## src/rtl/traffic_light_pkg.sv

```systemverilog
// Shared types and lamp encodings for the highway/farm-road traffic light.
//   state_e      : 2-bit controller state
//   LIGHT_*      : one-hot lamp codes {red,yellow,green}
package traffic_light_pkg;

  localparam int unsigned LIGHT_W = 3;

  typedef enum logic [1:0] {
    HGRE_FRED = 2'd0,
    HYEL_FRED = 2'd1,
    HRED_FGRE = 2'd2,
    HRED_FYEL = 2'd3
  } state_e;

  localparam logic [LIGHT_W-1:0] LIGHT_GREEN  = 3'b001;
  localparam logic [LIGHT_W-1:0] LIGHT_YELLOW = 3'b010;
  localparam logic [LIGHT_W-1:0] LIGHT_RED    = 3'b100;

endpackage

```

## src/rtl/traffic_light.sv

```systemverilog
// Four-state Moore traffic-light controller for a highway/farm-road crossing.
// Highway rests in green; a farm-road vehicle (sensor) starts the sequence
// highway yellow -> farm green -> farm yellow -> highway green.
// Ports:
//   light_highway : highway lamp, one-hot {red,yellow,green}
//   light_farm    : farm-road lamp, same encoding
//   sensor        : farm-road vehicle present, sampled on clk rising edge
//   clk           : system clock, rising edge
//   rst_n         : synchronous active-low reset
module traffic_light
  import traffic_light_pkg::*;
#(
  parameter int unsigned YELLOW_CYCLES     = 3,
  parameter int unsigned FARM_GREEN_CYCLES = 10,
  parameter int unsigned HWY_MIN_GREEN     = 1
) (
  output logic [LIGHT_W-1:0] light_highway,
  output logic [LIGHT_W-1:0] light_farm,
  input  logic               sensor,
  input  logic               clk,
  input  logic               rst_n
);

  localparam int unsigned MAX_A = (YELLOW_CYCLES > FARM_GREEN_CYCLES) ?
                                  YELLOW_CYCLES : FARM_GREEN_CYCLES;
  localparam int unsigned MAX_P = (MAX_A > HWY_MIN_GREEN) ? MAX_A : HWY_MIN_GREEN;
  localparam int unsigned CNT_W = $clog2(MAX_P) + 1;

  localparam logic [CNT_W-1:0] Y_LAST   = CNT_W'(YELLOW_CYCLES - 1);
  localparam logic [CNT_W-1:0] FG_LAST  = CNT_W'(FARM_GREEN_CYCLES - 1);
  localparam logic [CNT_W-1:0] HMG_LAST = CNT_W'(HWY_MIN_GREEN - 1);
  localparam logic [CNT_W-1:0] CNT_ONE  = CNT_W'(1);

  state_e           state;
  logic [CNT_W-1:0] cnt;

  // State register and dwell counter; the counter clears on every state change.
  always_ff @(posedge clk) begin
    if (!rst_n) begin
      state <= HGRE_FRED;
      cnt   <= '0;
    end else begin
      case (state)
        HGRE_FRED: begin
          if (sensor && (cnt >= HMG_LAST)) begin
            state <= HYEL_FRED;
            cnt   <= '0;
          end else if (cnt < HMG_LAST) begin
            // Saturate so an idle highway never wraps the counter.
            cnt <= cnt + CNT_ONE;
          end
        end
        HYEL_FRED: begin
          if (cnt == Y_LAST) begin
            state <= HRED_FGRE;
            cnt   <= '0;
          end else begin
            cnt <= cnt + CNT_ONE;
          end
        end
        HRED_FGRE: begin
          if (cnt == FG_LAST) begin
            state <= HRED_FYEL;
            cnt   <= '0;
          end else begin
            cnt <= cnt + CNT_ONE;
          end
        end
        HRED_FYEL: begin
          if (cnt == Y_LAST) begin
            state <= HGRE_FRED;
            cnt   <= '0;
          end else begin
            cnt <= cnt + CNT_ONE;
          end
        end
        default: begin
          state <= HGRE_FRED;
          cnt   <= '0;
        end
      endcase
    end
  end

  // Lamp decode from registered state only.
  always_comb begin
    light_highway = LIGHT_GREEN;
    light_farm    = LIGHT_RED;
    case (state)
      HGRE_FRED: begin
        light_highway = LIGHT_GREEN;
        light_farm    = LIGHT_RED;
      end
      HYEL_FRED: begin
        light_highway = LIGHT_YELLOW;
        light_farm    = LIGHT_RED;
      end
      HRED_FGRE: begin
        light_highway = LIGHT_RED;
        light_farm    = LIGHT_GREEN;
      end
      HRED_FYEL: begin
        light_highway = LIGHT_RED;
        light_farm    = LIGHT_YELLOW;
      end
      default: begin
        light_highway = LIGHT_GREEN;
        light_farm    = LIGHT_RED;
      end
    endcase
  end

endmodule

```

## config.mk

```make
export PLATFORM = ihp-sg13g2
export DESIGN_NAME = traffic_light
export DESIGN_NICKNAME = d
export VERILOG_FILES = /design/src/rtl/traffic_light_pkg.sv /design/src/rtl/traffic_light.sv
export SDC_FILE = /design/constraint.sdc
export NUM_CORES = 1
export LEC_CHECK = 0
export ABC_CLOCK_PERIOD_IN_PS = 1500
export BUFFER_PORTS_ARGS = -buffer_cell sg13g2_buf_2
export CELL_PAD_IN_SITES_DETAIL_PLACEMENT = 0
export CELL_PAD_IN_SITES_GLOBAL_PLACEMENT = 1
export CORE_AREA = 24 24 87 90
export CTS_CLUSTER_SIZE = 4
export DETAILED_ROUTE_END_ITERATION = 16
export DIE_AREA = 0 0 111 114
export PLACE_DENSITY = 0.51
export SLEW_MARGIN = 30
export SYNTH_ARGS = -nofsm -noshare
export SYNTH_HDL_FRONTEND = slang
export SYNTH_SLANG_ARGS = --single-unit
```

## constraint.sdc

```tcl
create_clock -name clk -period 1.5 [get_ports clk]
set_input_delay 0.225 -clock clk [delete_from_list [all_inputs] [get_ports clk]]
set_output_delay 0.225 -clock clk [all_outputs]
set_load 0.005 [all_outputs]
```

==> run_results.csv, run 1 <==
group,metric,value,unit
timing,finalSetupTns,0,ns
synth,synth_area_leaders,"dfrbpq_1, nor2_1, nand2_1, xnor2_1, a21oi_1",
timing,final.min_clock_period,1.029,ns
synth,ys_ff_latch,7,
clock_tree,htreeDepth,1,
timing,timing.fmax,0.9720,GHz
route,routed_wl,1.511,mm
clock_tree,clkSlewWorstSetupHoldPaths,0.05,ns
timing,period_share,0.6859,
grt,grt_use_metal4,0,
die,tapCellCount,0,
die,core,3803,um2
grt,grt_pass1_wl,2.433,mm
timing,slew_viol_final,0,
route,vias_per_cell,5.629,
die,dieWidth,111,um
pwr,p_leak,0.1806,uW
synth,ys_seq_area_frac,0.4416,
worst_setup_path,crit_path_max_fanout,7,
grt,grt_overflow,0,
grt,use_metal3,0.03609,
placed_design,hpwl,1.208,mm
run,drv_cap,0,
run_status,status,"complete, no violations",
clock_tree,root_buffer,"buf_2",
die,rows,16,
finish,diodes,0,
timing,fin_ws,0.4712,ns
synth,synth.distinct_cells,23,
worst_setup_path,cp.required,1.27,ns
clock_tree,cts_buffers,3,
synth,synth_area,776.6,um2
synth,yosys.area.top_type,"dfrbpq_1",
clock_tree,cts.sinks,7,
synth,syn_inst,52,
timing,clock_skew,0.0003044,ns
timing,rsz0062_at_grt,"no",
clock_tree,postCtsSetupRepairBufs,0,
route,wl_per_cell,21.59,um
finish,nets,74,
grt,antenna_found_initial,0,
placed_design,post-place-ws,0.5771,ns
worst_hold_path,hold_class,"in2reg",
grt,grt_pass1_vias,398,
synth,synth_top_area_frac,0.4416,
timing,setup_viol_count_final,0,
synth,ys.warnings.count,1,
finish,final_common_cell,"buf_2",
worst_setup_path,cp-end-kind,"output pin",
worst_setup_path,critical_path_class,"reg2out",
finish,mostFrequentLayoutCells,"buf_2, dfrbpq_1, tiehi",
clock_tree,cts_resized,0,
die,die_area,12650,um2
worst_setup_path,start_kind,"register",
finish,drive_gt1_frac,0.2000,
route,drtAntennaViolNets,0,
timing,worst_pin_slew,0.1448,ns
grt,grt_usage,0.01791,
clock_tree,tritoncts,"done",
synth,syn-mean-instance-area,14.93,um2
finish,syn_to_final_growth,19.16,%
route,drc,0,
die,pin_count,9,
clock_tree,cts_hold_buf,0,
die,initial_core_util,0.2042,
clock_tree,cts_buffer_depth,2,
route,drt_iter0_markers,31,
pwr,vdd_drop_max,1420,uV
timing,holdWs,0.2455,ns
placed_design,gp_congestion,0.5183,
timing,hold_violations,0,
clock_tree,clk_latency,0.15,ns
grt,grtUsagemetal2,0.03509,
timing,max_slew_margin,0.9423,
grt,top_usage_layer,"Metal3",
grt,grt_max_degree,9,
route,first_pass_iters,2,
worst_setup_path,cp.arrival,0.80,ns
finish,n_fill_cell,277,
placed_design,io_buffers,8,
die,die_h,114,um
timing,drv_fanout,0,
route,dr_total_vias,394,
pwr,pwr_density_cell,415.3,nW/um2
==> per-stage QoR <==
stage / utilization / cells / power (uW) / cell area (um2)
finish: 0.2433 / 70 / 384.3 / 925.3
global route: 0.2433 / 70 / 402.3 / 925.3
detailed placement: 0.2347 / 66 / 300.4 / 892.7
floorplan: - / 58 / 286.6 / 820.1
CTS: 0.2433 / 70 / 389.0 / 925.3
global placement: 0.2347 / 66 / 301.0 / 892.7
==> area by class of cell <==
type	count	area, um2	share of cell area
clock buffer	3	27.22	0.02941
clock inverter	1	5.443	0.005882
inverter	3	16.33	0.01765
multi-input combinational	40	402.8	0.4353
sequential	7	342.9	0.3706
tie	7	50.80	0.05490
timing repair buffer	9	79.83	0.08627
==> critical path: stages, from the launching register on <==
cell and delay (ns):
dfrbpq_1 0.26, inv_1 0.13, nor2_1 0.15, buf_2 0.12
==> power by group <==
part	internal [uW]	total [uW]	switching, uW
Clock	41.6	87.6	45.9
Combinational	13.8	33.8	20.0
Sequential	258	263	4.77
==> synthesized netlist by cell type <==
master / instances
or3_1: 1
nor3_1: 1
dfrbpq_1: 7
xor2_1: 1
nand4_1: 2
nand3b_1: 2
nor2b_1: 1
nand3_1: 3
nor2_1: 6
a22oi_1: 2
inv_1: 3
nand2_1: 4
nor2_2: 2
and2_1: 3
and3_1: 1
o21ai_1: 3
a221oi_1: 1
tiehi: 1
or3_2: 1
a21oi_1: 3
buf_1: 1
and4_1: 1
xnor2_1: 2
==> per-layer routing <==
layer / vias up / wire [um]
Metal1: 215 / -
Metal4: 0 / 4
Metal3: 2 / 837
Metal2: 177 / 670
Metal5: - / 0
==> state kept, by name (all words and copies together), names as in the netlist <==
register / cells
state: 2
cnt: 5
==> final timing paths <==
path | start | depth (start not counted) | slack [ns] | to
worst min-delay path | rst_n | 2 | 0.25 | cnt[2]
worst min register to register | cnt[4] | 2 | 0.35 | cnt[4]
worst max-delay path | state[1] | 3 | 0.47 | light_farm[0]
worst max register to register | state[0] | 5 | 0.56 | cnt[3]
==> logic make-up (layout without fill, tap and decap cells) <==
group | Yosys count | in the layout | synth area share
other | 1 | 7 | 0.009347
DFF | 7 | 7 | 0.4416
xor gates and xnor gates | 3 | 3 | 0.05608
buffers and inverters | 4 | 16 | 0.03038
AOI/OAI and AO/OA | 9 | 9 | 0.1167
and+or+nand+nor | 28 | 28 | 0.3458
Note: power is estimated with default switching activity, not from simulation.
==> inputs of run 2 (changes only) <==
--- a/config.mk
+++ b/config.mk
@@ -5,7 +5,7 @@
 export SDC_FILE = /design/constraint.sdc
 export NUM_CORES = 1
 export LEC_CHECK = 0
-export ABC_CLOCK_PERIOD_IN_PS = 1500
+export ABC_CLOCK_PERIOD_IN_PS = 900
 export BUFFER_PORTS_ARGS = -buffer_cell sg13g2_buf_2
 export CELL_PAD_IN_SITES_DETAIL_PLACEMENT = 0
 export CELL_PAD_IN_SITES_GLOBAL_PLACEMENT = 1
@@ -13,7 +13,7 @@
 export CTS_CLUSTER_SIZE = 4
 export DETAILED_ROUTE_END_ITERATION = 16
 export DIE_AREA = 0 0 111 114
-export PLACE_DENSITY = 0.51
+export PLACE_DENSITY = 0.52
 export SLEW_MARGIN = 30
 export SYNTH_ARGS = -nofsm -noshare
 export SYNTH_HDL_FRONTEND = slang
==> constraint.sdc (replaced) <==
create_clock -name clk -period 0.9 [get_ports clk]
set_input_delay 0.135 -clock clk [delete_from_list [all_inputs] [get_ports clk]]
set_output_delay 0.135 -clock clk [all_outputs]
set_load 0.005 [all_outputs]
==> run_results.csv, run 2 (synthesis results as in run 1) <==
group,metric,value,unit
grt,grt_max_degree,9,
clock_tree,clk_latency,0.15,ns
finish,multi_input_area,406.4,um2
pwr,total_power,644.9,uW
route,wl_per_cell,19.61,um
grt,antenna_found_initial,0,
timing,final.min_clock_period,0.7986,ns
worst_setup_path,cp.arrival,0.83,ns
finish,final_cells,75,
clock_tree,cts_buffer_depth,2,
grt,grt_pass1_wl,2.498,mm
grt,grt_overflow,0,
die,die_area,12650,um2
timing,setup_viol_count_final,0,
finish,largestRegisters,"cnt (5), state (2)",
placed_design,gp_congestion,0.5040,
finish,seq_area,346.6,um2
clock_tree,htreeDepth,1,
timing,hold_violations,0,
clock_tree,cts_hold_buf,0,
worst_setup_path,critical_path_class,"reg2reg",
worst_setup_path,slowest_stage,"dfrbpq_1",
timing,drv_fanout,0,
timing,worst_pin_slew,0.1542,ns
timing,timing.fmax,1.252,GHz
worst_setup_path,cp-end-kind,"register",
grt,grt_usage,0.01898,
finish,mostFrequentLayoutCells,"buf_2, tiehi, buf_1",
clock_tree,cts_resized,0,
pwr,p_leak,0.1759,uW
route,dr_total_vias,397,
die,rows,16,
clock_tree,root_buffer,"buf_2",
finish,final_common_cell,"buf_2",
worst_setup_path,start_kind,"register",
grt,grt_pass1_vias,414,
timing,finalSetupTns,0,ns
placed_design,placed_area,929.0,um2
clock_tree,postCtsSetupRepairBufs,0,
worst_setup_path,crit_top_cell,"nor2_1",
route,drtAntennaViolNets,0,
route,vias_per_cell,5.293,
clock_tree,cts_buffers,3,
die,pin_count,9,
worst_setup_path,path_buf_inv,0,
run,drv_cap,0,
die,dieWidth,111,um
finish,n_fill_cell,281,
die,die_h,114,um
worst_setup_path,reg2reg_slack,0.10,ns
worst_setup_path,crit_path_max_fanout,6,
finish,largest_reg_flops,5,
run_status,status,"complete, no violations",
worst_hold_path,hold_class,"in2reg",
finish,diodes,0,
clock_tree,tritoncts,"done",
route,drt_iter0_markers,29,
timing,period_share,0.8873,
worst_setup_path,max_stage_delay,0.22,ns
finish,final_area,968.9,um2
worst_setup_path,worstPathCellList,"nor2_1 -> nand4_1 -> xnor2_1 -> nor2_1",
worst_setup_path,cp.required,0.93,ns
route,drc,0,
clock_tree,cts.sinks,7,
pwr,pwr_density_cell,665.6,nW/um2
worst_setup_path,critPathTopFamily,"simple AND/OR/NAND/NOR gates",
timing,slew_viol_final,0,
die,core,3803,um2
finish,largest-register,"cnt",
placed_design,dp.cells,71,
finish,drive_gt1_frac,0.2267,
timing,clock_skew,0.002759,ns
pwr,vdd_drop_max,1979,uV
finish,syn_to_final_growth,24.77,%
timing,max_slew_margin,0.9385,
route,routed_wl,1.471,mm
finish,nets,79,
clock_tree,clkSlewWorstSetupHoldPaths,0.05,ns
route,first_pass_iters,2,
placed_design,hpwl,1.197,mm
timing,rsz0062_at_grt,"no",
placed_design,io_buffers,8,
die,tapCellCount,0,
die,initial_core_util,0.2042,
run 2: cell types whose count changed in the layout (fill, tap and decap cells not counted), sizes merged:
cell,change
buf,+5
run 2: where the power goes:
group          switching (uW)  internal, uW  total [uW]
Combinational            33.4          25.6        59.0
Sequential               8.44           432         440
Clock                    76.2          69.2         146
Total                     118           527         645
run 2: final timing paths:
| path | from | end | cells past startpoint |
|---|---|---|---|
| max | cnt[0] | state[1] | 4 |
| min | rst_n | cnt[2] | 2 |
| max reg2reg | cnt[0] | state[1] | 4 |
| min reg2reg | cnt[4] | cnt[4] | 2 |
run 2: routing by layer:
metal	share of wire	up-vias	track usage	wire, um
Metal4	0	0	0	0
Metal5	0	-	0	0
Metal2	0.49	172	0.04281	724
Metal3	0.51	0	0.03410	747
Metal1	-	225	-	-
run 2: final cells by class:
cell class	instances	area share
multi-input combinational	40	0.4195
sequential	7	0.3577
timing repair buffer	14	0.1199
tie	7	0.05243
clock buffer	3	0.02809
inverter	3	0.01685
clock inverter	1	0.005618
run 2: stage by stage:
| step | hold slack [ns] | utilization | setup slack, ns |
|---|---|---|---|
| floorplan | 0.2215 | - | 0.1120 |
| global placement | 0.3228 | 0.2443 | 0.06421 |
| detailed placement | 0.3206 | 0.2443 | 0.08907 |
| CTS | 0.1551 | 0.2529 | 0.03828 |
| global route | 0.1473 | 0.2548 | 0.01793 |
| finish | 0.1567 | 0.2548 | 0.1014 |
run 2: worst register-to-register path: stages, from the launching register on:
cell and delay, ns:
dfrbpq_1 0.22, nor2_1 0.10, nand4_1 0.18, xnor2_1 0.13
nor2_1 0.05
==> inputs of run 3 (changes only) <==
==> constraint.sdc (replaced) <==
create_clock -name clk -period 0.9 [get_ports clk]
set_input_delay 0.09 -clock clk [delete_from_list [all_inputs] [get_ports clk]]
set_output_delay 0.09 -clock clk [all_outputs]
set_load 0.005 [all_outputs]
==> run_results.csv, run 3 (synthesis results as in run 1) <==
group,metric,value,unit
die,dieWidth,111,um
worst_setup_path,critical_path_class,"reg2reg",
worst_hold_path,min_path_cells,2,
clock_tree,root_buffer,"buf_2",
route,wl_metal3,754,um
route,vias_per_cell,5.440,
clock_tree,cts_buffers,3,
worst_setup_path,worstReg2RegStart,"state[0]",
placed_design,io_buffers,8,
die,pin_count,9,
route,routed_wl,1.442,mm
die,tapCellCount,0,
die,rows,16,
finish,largestRegisters,"cnt (5), state (2)",
die,core,3803,um2
grt,antenna_found_initial,0,
die,initial_core_util,0.2042,
timing,clock_skew,0.008208,ns
pwr,vdd_drop_max,3103,uV
run_status,status,"complete, no violations",
finish,final_common_cell,"buf_2",
route,metal4_length,17,um
clock_tree,clk_latency,0.15,ns
clock_tree,cts_buffer_depth,2,
timing,worst_pin_slew,0.1516,ns
clock_tree,clkSlewWorstSetupHoldPaths,0.04,ns
finish,nets,79,
timing,period_share,0.8978,
timing,rsz0062_at_grt,"no",
grt,grt_usage,0.01915,
worst_setup_path,rr_worst_depth,4,
worst_setup_path,reg2reg_slack,0.09,ns
timing,finalSetupTns,0,ns
worst_hold_path,hp-start,"rst_n",
clock_tree,cts_resized,0,
worst_setup_path,crit_path_max_fanout,6,
grt,grt_overflow,0,
finish,final_util,0.2529,
timing,hold_violations,0,
route,drc,0,
clock_tree,tritoncts,"done",
placed_design,post-place-ws,0.08940,ns
finish,syn_to_final_growth,23.83,%
run,drv_cap,0,
worst_setup_path,startpoint,"state[0]",
timing,final.min_clock_period,0.8080,ns
clock_tree,cts.sinks,7,
worst_hold_path,holdPathEnd,"cnt[2]",
worst_setup_path,cp.required,0.93,ns
timing,fin_ws,0.09197,ns
route,drt_iter0_markers,32,
timing,max_slew_margin,0.9395,
die,die_h,114,um
route,wl_metal2,669,um
worst_setup_path,cp-end-kind,"register",
finish,largest-register,"cnt",
placed_design,hpwl,1.177,mm
timing,timing.fmax,1.238,GHz
pwr,pwr_density_cell,669.8,nW/um2
worst_hold_path,hold_class,"in2reg",
timing,drv_fanout,0,
grt,grt_pass1_wl,2.556,mm
timing,holdWs,0.1193,ns
placed_design,gp_congestion,0.5040,
placed_design,dp.cells,71,
route,dr_total_vias,408,
timing,setup_viol_count_final,0,
clock_tree,postCtsSetupRepairBufs,0,
finish,drive_gt1_frac,0.1867,
clock_tree,cts_hold_buf,0,
finish,diodes,0,
clock_tree,htreeDepth,1,
route,drtAntennaViolNets,0,
timing,slew_viol_final,0,
worst_setup_path,rr_endpoint,"state[1]",
grt,grt_pass1_vias,442,
worst_setup_path,cp.arrival,0.84,ns
die,die_area,12650,um2
pwr,p_leak,0.1772,uW
route,first_pass_iters,4,
finish,mostFrequentLayoutCells,"buf_2, dfrbpq_1, tiehi",
finish,largest_reg_flops,5,
worst_setup_path,start_kind,"register",
grt,grt_max_degree,9,
finish,final_cells,75,
route,wl_per_cell,19.23,um
[run 3: cell count changes in the layout (fill, tap and decap cells not counted)]
cell      before  now
dfrbpq_2       2    0
nor2_2         3    2
dfrbpq_1       5    7
nor2_1         5    6
[run 3: where the power goes]
group          internal [uW]  switching (uW)
Combinational           25.4            33.4
Sequential               430            8.42
Clock                   69.3            77.3
Total                    525             119
[run 3: final cells by class]
cell class | count | area, um2
clock buffer | 3 | 27.22
clock inverter | 1 | 5.443
fill | 280 | 2841
inverter | 3 | 16.33
multi-input combinational | 40 | 402.8
sequential | 7 | 342.9
tie | 7 | 50.80
timing repair buffer | 14 | 116.1
[run 3: worst max path at each step]
| stage | endpoint | slack [ns] |
|---|---|---|
| floorplan | cnt[3] | 0.11 |
| global placement | cnt[3] | 0.06 |
| detailed placement | cnt[3] | 0.09 |
| CTS | state[1] | 0.08 |
| global route | cnt[3] | 0.005 |
| finish | state[1] | 0.09 |
[run 3: metrics by stage]
stage	cell area, um2	total power, uW
2_1_floorplan	820.1	477.7
3_3_place_gp	929.0	505.3
3_5_place_dp	929.0	502.9
4_1_cts	961.6	648.8
5_1_grt	961.6	675.6
6_report	961.6	644.1
[run 3: worst max-delay path, stage by stage, from the launching register on]
cell      delay [ns]
dfrbpq_1        0.24
buf_1           0.12
nand4_1         0.16
xnor2_1         0.13
nor2_1          0.05
[run 3: per-layer routing]
metal / global-route usage / part of all wire / up-vias
Metal1: - / - / 225
Metal5: 0 / 0 / -
Metal2: 0.04088 / 0.46 / 181
Metal4: 0 / 0.012 / 0
Metal3: 0.03609 / 0.52 / 2
